**src/rtl/cascade_pkg.sv**
```systemverilog
// rtl/cascade_pkg.sv - shared types for the cascade window-position path
package cascade_pkg;

  // Default image geometry used to size the shared position types.
  localparam int DEF_IMG_WIDTH  = 45;
  localparam int DEF_IMG_HEIGHT = 45;
  localparam int POS_W_X        = $clog2(DEF_IMG_WIDTH);
  localparam int POS_W_Y        = $clog2(DEF_IMG_HEIGHT);

  typedef logic [POS_W_X-1:0] pos_x_t;
  typedef logic [POS_W_Y-1:0] pos_y_t;

  typedef enum logic [1:0] {
    IDLE = 2'd0,
    SCAN = 2'd1,
    DONE = 2'd2
  } scan_state_t;

endpackage

```
**src/rtl/step_counter.sv**
```systemverilog
// rtl/step_counter.sv - strided position counter that wraps to 0 past MAX
module step_counter #(
  parameter int MAX  = 21,
  parameter int STEP = 1,
  parameter int W    = 6
) (
  input  logic         clk,
  input  logic         rst,
  input  logic         clr,
  input  logic         inc,
  output logic [W-1:0] value,
  output logic         wrap
);

  // Compare one bit wider than the value so value+STEP cannot wrap first.
  localparam logic [W:0] STEP_W = (W+1)'(STEP);
  localparam logic [W:0] MAX_W  = (W+1)'(MAX);

  logic [W:0] next_value;

  // wrap flags that the current value is the final position of the row/column.
  always_comb begin
    next_value = {1'b0, value} + STEP_W;
    wrap       = (next_value > MAX_W);
  end

  // Advance by STEP on inc, returning to 0 after the final position.
  always_ff @(posedge clk) begin
    if (rst || clr) begin
      value <= '0;
    end else if (inc) begin
      value <= wrap ? '0 : next_value[W-1:0];
    end
  end

endmodule

```
**src/rtl/window_scanner.sv**
```systemverilog
// rtl/window_scanner.sv - raster window-origin generator; option WINDOW_SCANNER_LAST_EN adds window_pos_last
module window_scanner
  import cascade_pkg::*;
#(
  parameter int IMG_WIDTH  = 45,
  parameter int IMG_HEIGHT = 45,
  parameter int WIN_WIDTH  = 24,
  parameter int WIN_HEIGHT = 24,
  parameter int STEP_X     = 1,
  parameter int STEP_Y     = 1,
  localparam int W_X       = $clog2(IMG_WIDTH),
  localparam int W_Y       = $clog2(IMG_HEIGHT)
) (
  input  logic           clk,
  input  logic           rst,
  input  logic           start,
  output logic           busy,
  output logic           done,
  output logic           window_pos_valid,
  input  logic           window_pos_ready,
  output logic [W_X-1:0] window_pos_x,
  output logic [W_Y-1:0] window_pos_y
`ifdef WINDOW_SCANNER_LAST_EN
  ,
  output logic           window_pos_last
`endif
);

  localparam int MAX_X = IMG_WIDTH - WIN_WIDTH;
  localparam int MAX_Y = IMG_HEIGHT - WIN_HEIGHT;

  if (MAX_X < 0) begin : g_bad_width
    $error("window_scanner: WIN_WIDTH exceeds IMG_WIDTH");
  end
  if (MAX_Y < 0) begin : g_bad_height
    $error("window_scanner: WIN_HEIGHT exceeds IMG_HEIGHT");
  end
  if (STEP_X == 0 || STEP_Y == 0) begin : g_bad_step
    $error("window_scanner: STEP_X and STEP_Y must be non-zero");
  end

  scan_state_t state, state_next;
  logic        handshake;
  logic        x_wrap, y_wrap;
  logic        cnt_clr;

  assign handshake = window_pos_valid & window_pos_ready;
  assign cnt_clr   = (state != SCAN);

  step_counter #(.MAX(MAX_X), .STEP(STEP_X), .W(W_X)) u_x_cnt (
    .clk   (clk),
    .rst   (rst),
    .clr   (cnt_clr),
    .inc   (handshake),
    .value (window_pos_x),
    .wrap  (x_wrap)
  );

  step_counter #(.MAX(MAX_Y), .STEP(STEP_Y), .W(W_Y)) u_y_cnt (
    .clk   (clk),
    .rst   (rst),
    .clr   (cnt_clr),
    .inc   (handshake & x_wrap),
    .value (window_pos_y),
    .wrap  (y_wrap)
  );

  // State register; reset aborts any scan without a done pulse.
  always_ff @(posedge clk) begin
    if (rst) begin
      state <= IDLE;
    end else begin
      state <= state_next;
    end
  end

  // Next state and state-decoded outputs.
  always_comb begin
    state_next       = state;
    busy             = 1'b0;
    done             = 1'b0;
    window_pos_valid = 1'b0;
    unique case (state)
      IDLE: begin
        if (start) state_next = SCAN;
      end
      SCAN: begin
        busy             = 1'b1;
        window_pos_valid = 1'b1;
        if (handshake && x_wrap && y_wrap) state_next = DONE;
      end
      DONE: begin
        done       = 1'b1;
        state_next = IDLE;
      end
      default: state_next = IDLE;
    endcase
  end

`ifdef WINDOW_SCANNER_LAST_EN
  // Final origin is the one where both counters sit on their last position.
  always_comb begin
    window_pos_last = (state == SCAN) && x_wrap && y_wrap;
  end
`endif

endmodule

```
**config.mk**
```make
export PLATFORM = ihp-sg13g2
export DESIGN_NAME = window_scanner
export DESIGN_NICKNAME = d
export VERILOG_FILES = /design/src/rtl/cascade_pkg.sv /design/src/rtl/step_counter.sv /design/src/rtl/window_scanner.sv
export SDC_FILE = /design/constraint.sdc
export NUM_CORES = 1
export LEC_CHECK = 0
export BUFFER_PORTS_ARGS = -buffer_cell sg13g2_buf_2
export CAP_MARGIN = 0
export CORE_AREA = 20 20 83 86
export CTS_CLUSTER_DIAMETER = 30
export DETAILED_ROUTE_END_ITERATION = 6
export DIE_AREA = 0 0 103 106
export GPL_TIMING_DRIVEN = 0
export PLACE_DENSITY = 0.63
export SYNTH_ARGS = -nofsm -noshare
export SYNTH_HDL_FRONTEND = slang
export SYNTH_HIERARCHICAL = 1
export SYNTH_SLANG_ARGS = --single-unit
```
**constraint.sdc**
```tcl
create_clock -name clk -period 1.7 [get_ports clk]
set_input_delay 0.255 -clock clk [delete_from_list [all_inputs] [get_ports clk]]
set_output_delay 0.255 -clock clk [all_outputs]
set_load 0.1 [all_outputs]
```
==> flow_summary.toml, run 1 <==
[status]
status = "completed"

[sta]
worst-slew-pin-transition_ns = 0.216
min_period_over_period_pct = 87.5
clock_skew_ns = 0.00139
drv_fanout = 0
period_minus_slack_ns = 1.49
rsz0062_at_grt = "false"
slew_headroom_pct = 91.4
setup-tns-final_ns = 0
holdWs_ns = 0.230
finalHoldViolCount = 0
fmax_ghz = 0.672
drv_slew = 0
setup_viol = 0

[global_routing]
grt_max_degree = 9
grt_pass1_vias = 756
antenna_found_initial = 0
gr-total-overflow = 0
grt_pass1_wl_um = 4530
grt_use_total_pct = 3.73

[power]
peakVddDrop_mv = 1.88
total_power_w = 0.000517
pwr_density_cell_nw_per_um2 = 306
total_leakage_power_nw = 132

[clocking]
clk_pin_slew_ns = 0.07
clk_latency_ns = 0.17
cts_setup_buffers = 0
cts-buffers-inserted = 3
clockRootBuffer = "buf_2"
post_cts_resized = 0
cts_hold_buf = 0
h-tree-depth = 1
clock_path_buffers = 2
clock-sinks = 12
cts_tree = "done"

[layout]
layout.nets = 141
drive_above_1_share_pct = 20.7
final_cell_mix = "19 x buf_2, 16 x a21oi_1, 12 x dfrbpq_1, 12 x tiehi, 12 x o21ai_1"
syn_to_final_growth_pct = 19.9
fin_cells = 135
layout_commonest_cell = "buf_2"
fillers = 256
insertedDiodeCount = 0
final_area_um2 = 1690

[place]
dpl_cell_area_um2 = 1660
hpwl_um = 2220
portBuffers = 16
dpl.cell_count = 132
gp_congestion = 0.478

[synth]
synth_simple_gate_area_share_pct = 29.6
synth_compound_area_share_pct = 18.0
syn_area_per_cell_um2 = 14.0
synthMuxAreaShare_pct = 0
yosysUniqueCellTypes = 24
synth-xor-area-share_pct = 0
synth_comb_area_leader = "simple AND/OR/NAND/NOR gates"
yosysSeqAreaShare_pct = 41.7
syn_area_um2 = 1410
postSynthCellCount = 101
ys_warn_count = 5
ys_ff_latch = 12

[floorplanning]
die_area_um2 = 10900
io_pins = 19
die_h_um = 106
core.rowCount = 16
n_tap_cell = 0
coreArea_um2 = 3770
initial_core_util_pct = 37.4
die_x_um = 103

[routing]
drt_first_pass_iters = 4
wl_um = 2780
post-route-drc-count = 0
avgViaCountPerCell = 5.48
vias = 740
route.metal3.wl_um = 1050
drt_iter0_markers = 56
top_layer = "Metal4"
wl_per_cell_um = 20.6
wl_metal2_um = 1720
ant_nets = 0
wl_metal4_um = 6

[flow_run]
maxCapViolCount = 0

[worst_hold_path]
min_path_cells = 2
min_path_type = "in -> reg"

[setup_path]
arrival_ns = 1.53
critPathLaunchType = "register"
critPathKind = "reg -> reg"
endpoint_kind = "register"
r2r_setup_slack_ns = 0.21
required_ns = 1.75
worst_r2r_path_depth = 9
crit_fanout = 8
-- kinds of logic (layout without fill, tap and decap cells) --
group,Yosys count,count (layout)
compound gates,28,28
buf+inv,13,38
flops,12,12
other cells,5,14
simple gates,43,43
-- per-stage QoR --
stage / setup slack, ns / utilization (%)
after floorplan: 0.162 / -
after global placement: 0.347 / 42.9
after detailed placement: 0.242 / 44.1
after CTS: 0.216 / 44.8
after global routing: 0.0509 / 44.8
final: 0.213 / 44.8
-- critical path, cell delays in order, from the launching register on --
cell	delay, ns
dfrbpq_1	0.21
buf_8	0.08
buf_1	0.16
nor2b_1	0.16
nand2_1	0.10
nor2_1	0.19
nand4_1	0.20
nor2_2	0.10
nand2_1	0.07
a21oi_1	0.08
-- power breakdown --
part	switching [W]	internal, W	total, W
registers	0.00000141	0.000380	0.000382
logic	0.0000345	0.00000829	0.0000428
clock network	0.0000569	0.0000354	0.0000924
total	0.0000928	0.000424	0.000517
-- cell type report --
cell class / instances / area [µm²] / share of cell area [%]
multi-input cells: 71 / 671 / 39.7
tie cells: 14 / 102 / 6.01
inverters: 8 / 45.4 / 2.68
clock buffers: 3 / 27.2 / 1.61
plain buffers: 5 / 68.9 / 4.08
flip-flops and latches: 12 / 588 / 34.8
repair buffers: 22 / 189 / 11.2
-- worst paths after layout --
path | start | end
setup / recovery | u_x_cnt/value[4] | u_y_cnt/value[4]
hold / removal | rst | state[1]
setup reg to reg | u_x_cnt/value[4] | u_y_cnt/value[4]
hold reg to reg | state[1] | state[0]
-- layer usage --
metal	track usage, %	vias up
Metal1	-	401
Metal5	0	-
Metal3	5.00	2
Metal4	0	0
Metal2	10.8	337
-- sequential cells by signal, indices dropped and copies added, names as in the netlist --
| register | flops |
|---|---|
| u_x_cnt/value | 5 |
| u_y_cnt/value | 5 |
| state | 2 |
-- Yosys cell counts --
cell	n	area, µm²
or2_2	2	21.8
nor4_1	1	10.9
or2_1	2	18.1
nand4_1	4	43.5
o21ai_1	12	109
a21oi_1	16	145
nand3b_1	2	25.4
nand3_1	4	36.3
nor2b_1	5	45.4
dfrbpq_1	12	588
tielo	2	14.5
nand2b_1	6	54.4
inv_2	1	7.26
and2_1	1	9.07
inv_1	7	38.1
nor4_2	1	21.8
tiehi	3	21.8
nand2b_2	1	14.5
nor2_1	4	29.0
nor2_2	2	21.8
buf_1	3	21.8
and4_1	1	14.5
buf_8	2	47.2
nand2_1	7	50.8
No activity file was read; power rests on OpenSTA's default activity.
==> run 2: changes to the inputs <==
- PLACE_DENSITY: 0.63 -> unset
- PLACE_DENSITY_LB_ADDON: unset -> 0.12
==> run 2 against run 1 <==
  * First-iteration DRC count rose by 66%
  * Setup slack improved by 0.020 ns
  * Worst hold slack improved by 0.0044 ns
  * Largest cell class unchanged
  * Highest routed layer unchanged
==> flow_summary.toml, run 2 (synthesis results as in run 1) <==
[status]
status = "completed"

[layout]
layout_commonest_cell = "buf_2"
insertedDiodeCount = 0
final_area_um2 = 1690
fillers = 255
final_cell_mix = "19 x buf_2, 16 x a21oi_1, 12 x dfrbpq_1, 12 x tiehi, 12 x o21ai_1"
drive_above_1_share_pct = 20.7
syn_to_final_growth_pct = 19.9
layout.nets = 141
top_regs = "u_x_cnt/value x5, u_y_cnt/value x5, state x2"

[routing]
ant_nets = 0
drt_iter0_markers = 93
vias = 718
avgViaCountPerCell = 5.32
drt_first_pass_iters = 4
wl_um = 2620
wl_per_cell_um = 19.4
post-route-drc-count = 0

[place]
portBuffers = 16
dpl_cell_area_um2 = 1660
hpwl_um = 2070
gp_congestion = 0.488

[power]
peakVddDrop_mv = 2.01
total_leakage_power_nw = 133
pwr_density_cell_nw_per_um2 = 305

[sta]
finalHoldViolCount = 0
min_period_over_period_pct = 86.3
setup-tns-final_ns = 0
drv_fanout = 0
worst-slew-pin-transition_ns = 0.218
slew_headroom_pct = 91.3
setup_viol = 0
period_minus_slack_ns = 1.47
fmax_ghz = 0.682
clock_skew_ns = 0.00357
rsz0062_at_grt = "false"
drv_slew = 0

[global_routing]
grt_pass1_wl_um = 4280
grt_pass1_vias = 728
grt_use_total_pct = 3.58
antenna_found_initial = 0
grt_max_degree = 9
gr-total-overflow = 0

[clocking]
clockRootBuffer = "buf_2"
post_cts_resized = 0
cts_tree = "done"
clk_latency_ns = 0.17
clock_path_buffers = 2
cts_setup_buffers = 0
clk_pin_slew_ns = 0.07
h-tree-depth = 1
cts-buffers-inserted = 3
clock-sinks = 12
cts_hold_buf = 0

[setup_path]
crit_fanout = 8
critPathKind = "reg -> reg"
critPathLaunchType = "register"
endpoint_kind = "register"
arrival_ns = 1.51
required_ns = 1.75

[floorplanning]
core.rowCount = 16
die_x_um = 103
die_area_um2 = 10900
coreArea_um2 = 3770
n_tap_cell = 0
die_h_um = 106
io_pins = 19
initial_core_util_pct = 37.4

[flow_run]
maxCapViolCount = 0

[worst_hold_path]
min_path_type = "in -> reg"
run 2: cell counts in the layout (fill, tap and decap cells not counted):
No cell type changed its count.
run 2: path summary, 6_finish.rpt:
path                                  startpoint          endpoint  slack [ns]  depth (start not counted)
worst max register to register  u_x_cnt/value[4]  u_y_cnt/value[4]        0.23                          9
worst max-delay path            u_x_cnt/value[4]  u_y_cnt/value[4]        0.23                          9
worst min-delay path                         rst          state[1]        0.23                          2
worst min register to register          state[1]          state[0]        0.28                          1
run 2: stage by stage:
step                utilization, %  setup slack (ns)  hold slack (ns)  cells  power, W
CTS                           44.8             0.220            0.232    135  0.000520
global route                  44.8            0.0661            0.224    135  0.000536
floorplan                        -             0.162            0.245    110  0.000423
global placement              42.9             0.337            0.256    126  0.000431
finish                        44.8             0.233            0.234    135  0.000515
detailed placement            44.1             0.241            0.266    132  0.000431
run 2: cell type report:
cell class / instances / area [µm²] / area share (%)
inverters: 8 / 45.4 / 2.68
clock buffers: 3 / 27.2 / 1.61
multi-input cells: 71 / 671 / 39.7
tie cells: 14 / 102 / 6.01
plain buffers: 5 / 68.9 / 4.08
repair buffers: 22 / 189 / 11.2
flip-flops and latches: 12 / 588 / 34.8
run 2: critical path, cell delays in order (launching register included):
cell and delay, ns:
dfrbpq_1 0.21, buf_8 0.08, buf_1 0.16, nor2b_1 0.17, nand2_1 0.10, nor2_1 0.17, nand4_1 0.21, nor2_2 0.10
nand2_1 0.07, a21oi_1 0.08
run 2: routing by layer:
metal | wire (µm) | part of all wire, % | track usage, % | vias up
Metal1 | - | - | - | 402
Metal4 | 57 | 2.2 | 0 | 0
Metal2 | 1520 | 58 | 10.1 | 300
Metal5 | 0 | 0 | 0 | -
Metal3 | 1040 | 40 | 5.04 | 16
run 2: report_power, final:
part	switching (W)	total [W]	internal (W)
logic	0.0000340	0.0000423	0.00000828
registers	0.00000148	0.000382	0.000380
clock network	0.0000554	0.0000909	0.0000353
total	0.0000909	0.000515	0.000424
==> run 3: changes to the inputs <==
- ABC_AREA: unset -> 1
==> run 3 against run 2 <==
  * Largest power group unchanged
  * Critical endpoint unchanged
  * Final area decreased by 8.4%
  * Setup slack improved by 0.32 ns
  * Power increased by 1.8%
  * Clock-buffer cell count unchanged
  * Worst hold slack got worse by 0.020 ns
  * Critical path type unchanged
  * Die area unchanged
  * First-iteration DRC count decreased by 90%
  * Via count decreased by 24%
  * Sequential cell count unchanged
  * Global-route usage decreased by 0.66 points
==> flow_summary.toml, run 3 <==
[status]
status = "completed"

[layout]
fillers = 247
seqCellArea_um2 = 588
drive_above_1_share_pct = 37.7
insertedDiodeCount = 0
top_regs = "u_x_cnt/value x5, u_y_cnt/value x5, state x2"
multiInputGateArea_um2 = 579
layout_commonest_cell = "buf_2"
syn_to_final_growth_pct = 18.1
layout.nets = 120
final_cell_mix = "19 x buf_2, 12 x dfrbpq_1, 12 x tiehi, 10 x inv_1, 10 x nor2_1"

[setup_path]
crit_start = "state[0]"
critPathKind = "reg -> reg"
critPathLaunchType = "register"
timing.rr.start = "state[0]"
crit_fanout = 5
required_ns = 1.75
endpoint_kind = "register"
arrival_ns = 1.20

[sta]
setup_viol = 0
period_minus_slack_ns = 1.15
slew_headroom_pct = 91.3
fmax_ghz = 0.869
worst-slew-pin-transition_ns = 0.218
holdWs_ns = 0.214
clock_skew_ns = 0.00330
setup-tns-final_ns = 0
rsz0062_at_grt = "false"
drv_slew = 0
finalHoldViolCount = 0
drv_fanout = 0
min_period_over_period_pct = 67.7

[clocking]
clockRootBuffer = "buf_2"
cts_setup_buffers = 0
post_cts_resized = 0
clk_latency_ns = 0.17
clock_path_buffers = 2
cts-buffers-inserted = 3
clock-sinks = 12
clk_pin_slew_ns = 0.07
cts_tree = "done"
cts_hold_buf = 0
h-tree-depth = 1

[synth]
ys_ff_latch = 12
synth.most_common_cell = "dfrbpq_1"
synth.area.top_cells = "dfrbpq_1 45%, nor3_2 10%, nor2_1 5.5%"
synthFlopType = "dfrbpq_1"
syn_area_per_cell_um2 = 15.3
syn_area_um2 = 1310
postSynthCellCount = 86
yosysTopAreaCell = "dfrbpq_1"
yosysSeqAreaShare_pct = 44.8
yosysUniqueCellTypes = 20
synth_top_area_share_pct = 44.8
ys_warn_count = 5
netlist_top_cells_count = "12 x dfrbpq_1, 10 x inv_1, 10 x nor2_1, 8 x nor3_2, 6 x nor3_1"

[routing]
wl_per_cell_um = 18.0
drt_iter0_markers = 9
ant_nets = 0
post-route-drc-count = 0
vias = 544
avgViaCountPerCell = 4.77
wl_um = 2060
drt_first_pass_iters = 4

[floorplanning]
n_tap_cell = 0
die_h_um = 106
io_pins = 19
initial_core_util_pct = 34.8
die_x_um = 103
die_area_um2 = 10900
coreArea_um2 = 3770
core.rowCount = 16

[global_routing]
gr-total-overflow = 0
grt_pass1_vias = 575
antenna_found_initial = 0
grt_pass1_wl_um = 3330
grt_max_degree = 7
grt_use_total_pct = 2.92

[worst_hold_path]
worstHoldStart = "rst"
min_path_type = "in -> reg"

[place]
portBuffers = 16
hpwl_um = 1670
gp_congestion = 0.505

[power]
pwr_density_cell_nw_per_um2 = 338
peakVddDrop_mv = 1.47
total_leakage_power_nw = 143

[flow_run]
maxCapViolCount = 0
run 3: routing by layer:
layer   vias to the layer above  track usage (%)  routed length (µm)
Metal1                      317                -                   -
Metal2                      225             7.82                1100
Metal3                        2             4.38                 953
Metal4                        0                0                   0
Metal5                        -                0                   0
run 3: area by class of cell:
type / count / area share, %
sequential: 12 / 37.9
multi-input combinational: 53 / 37.4
timing repair buffer: 16 / 9.37
tie: 14 / 6.56
inverter: 13 / 5.62
clock buffer: 3 / 1.76
buffer: 3 / 1.41
run 3: power breakdown:
group | switching [W] | internal [W]
registers | 0.00000140 | 0.000380
logic | 0.0000377 | 0.00000989
clock network | 0.0000595 | 0.0000355
run 3: logic make-up after synthesis:
group           after synthesis  share of synthesized area (%)
other cells                   5                           2.77
compound gates                5                           3.87
xor+xnor                      4                           4.43
buf+inv                      16                           8.30
simple gates                 44                           35.8
flops                        12                           44.8
run 3: stage by stage:
stage | instance area, µm² | cells | utilization (%) | total power (W) | setup slack, ns
after floorplan | 1380 | 95 | - | 0.000429 | 0.257
after global placement | 1520 | 111 | 40.3 | 0.000437 | 0.556
after detailed placement | 1520 | 111 | 40.3 | 0.000437 | 0.552
after CTS | 1550 | 114 | 41.1 | 0.000530 | 0.526
after global routing | 1550 | 114 | 41.1 | 0.000541 | 0.411
final | 1550 | 114 | 41.1 | 0.000524 | 0.549
run 3: worst paths after layout:
path / slack [ns] / cells after the start / to
worst min-delay path: 0.21 / 2 / state[0]
worst max register to register: 0.55 / 9 / u_y_cnt/value[4]
worst max-delay path: 0.55 / 9 / u_y_cnt/value[4]
worst min register to register: 0.36 / 2 / u_y_cnt/value[4]
run 3: critical path, cell delays in order (launching register included):
cell and delay, ns:
dfrbpq_1 0.22, inv_4 0.03, nor2_2 0.08, inv_1 0.08, nor2b_2 0.10, and2_1 0.15, nand2_2 0.10, nor3_2 0.11
nor2_1 0.07, nor3_2 0.09
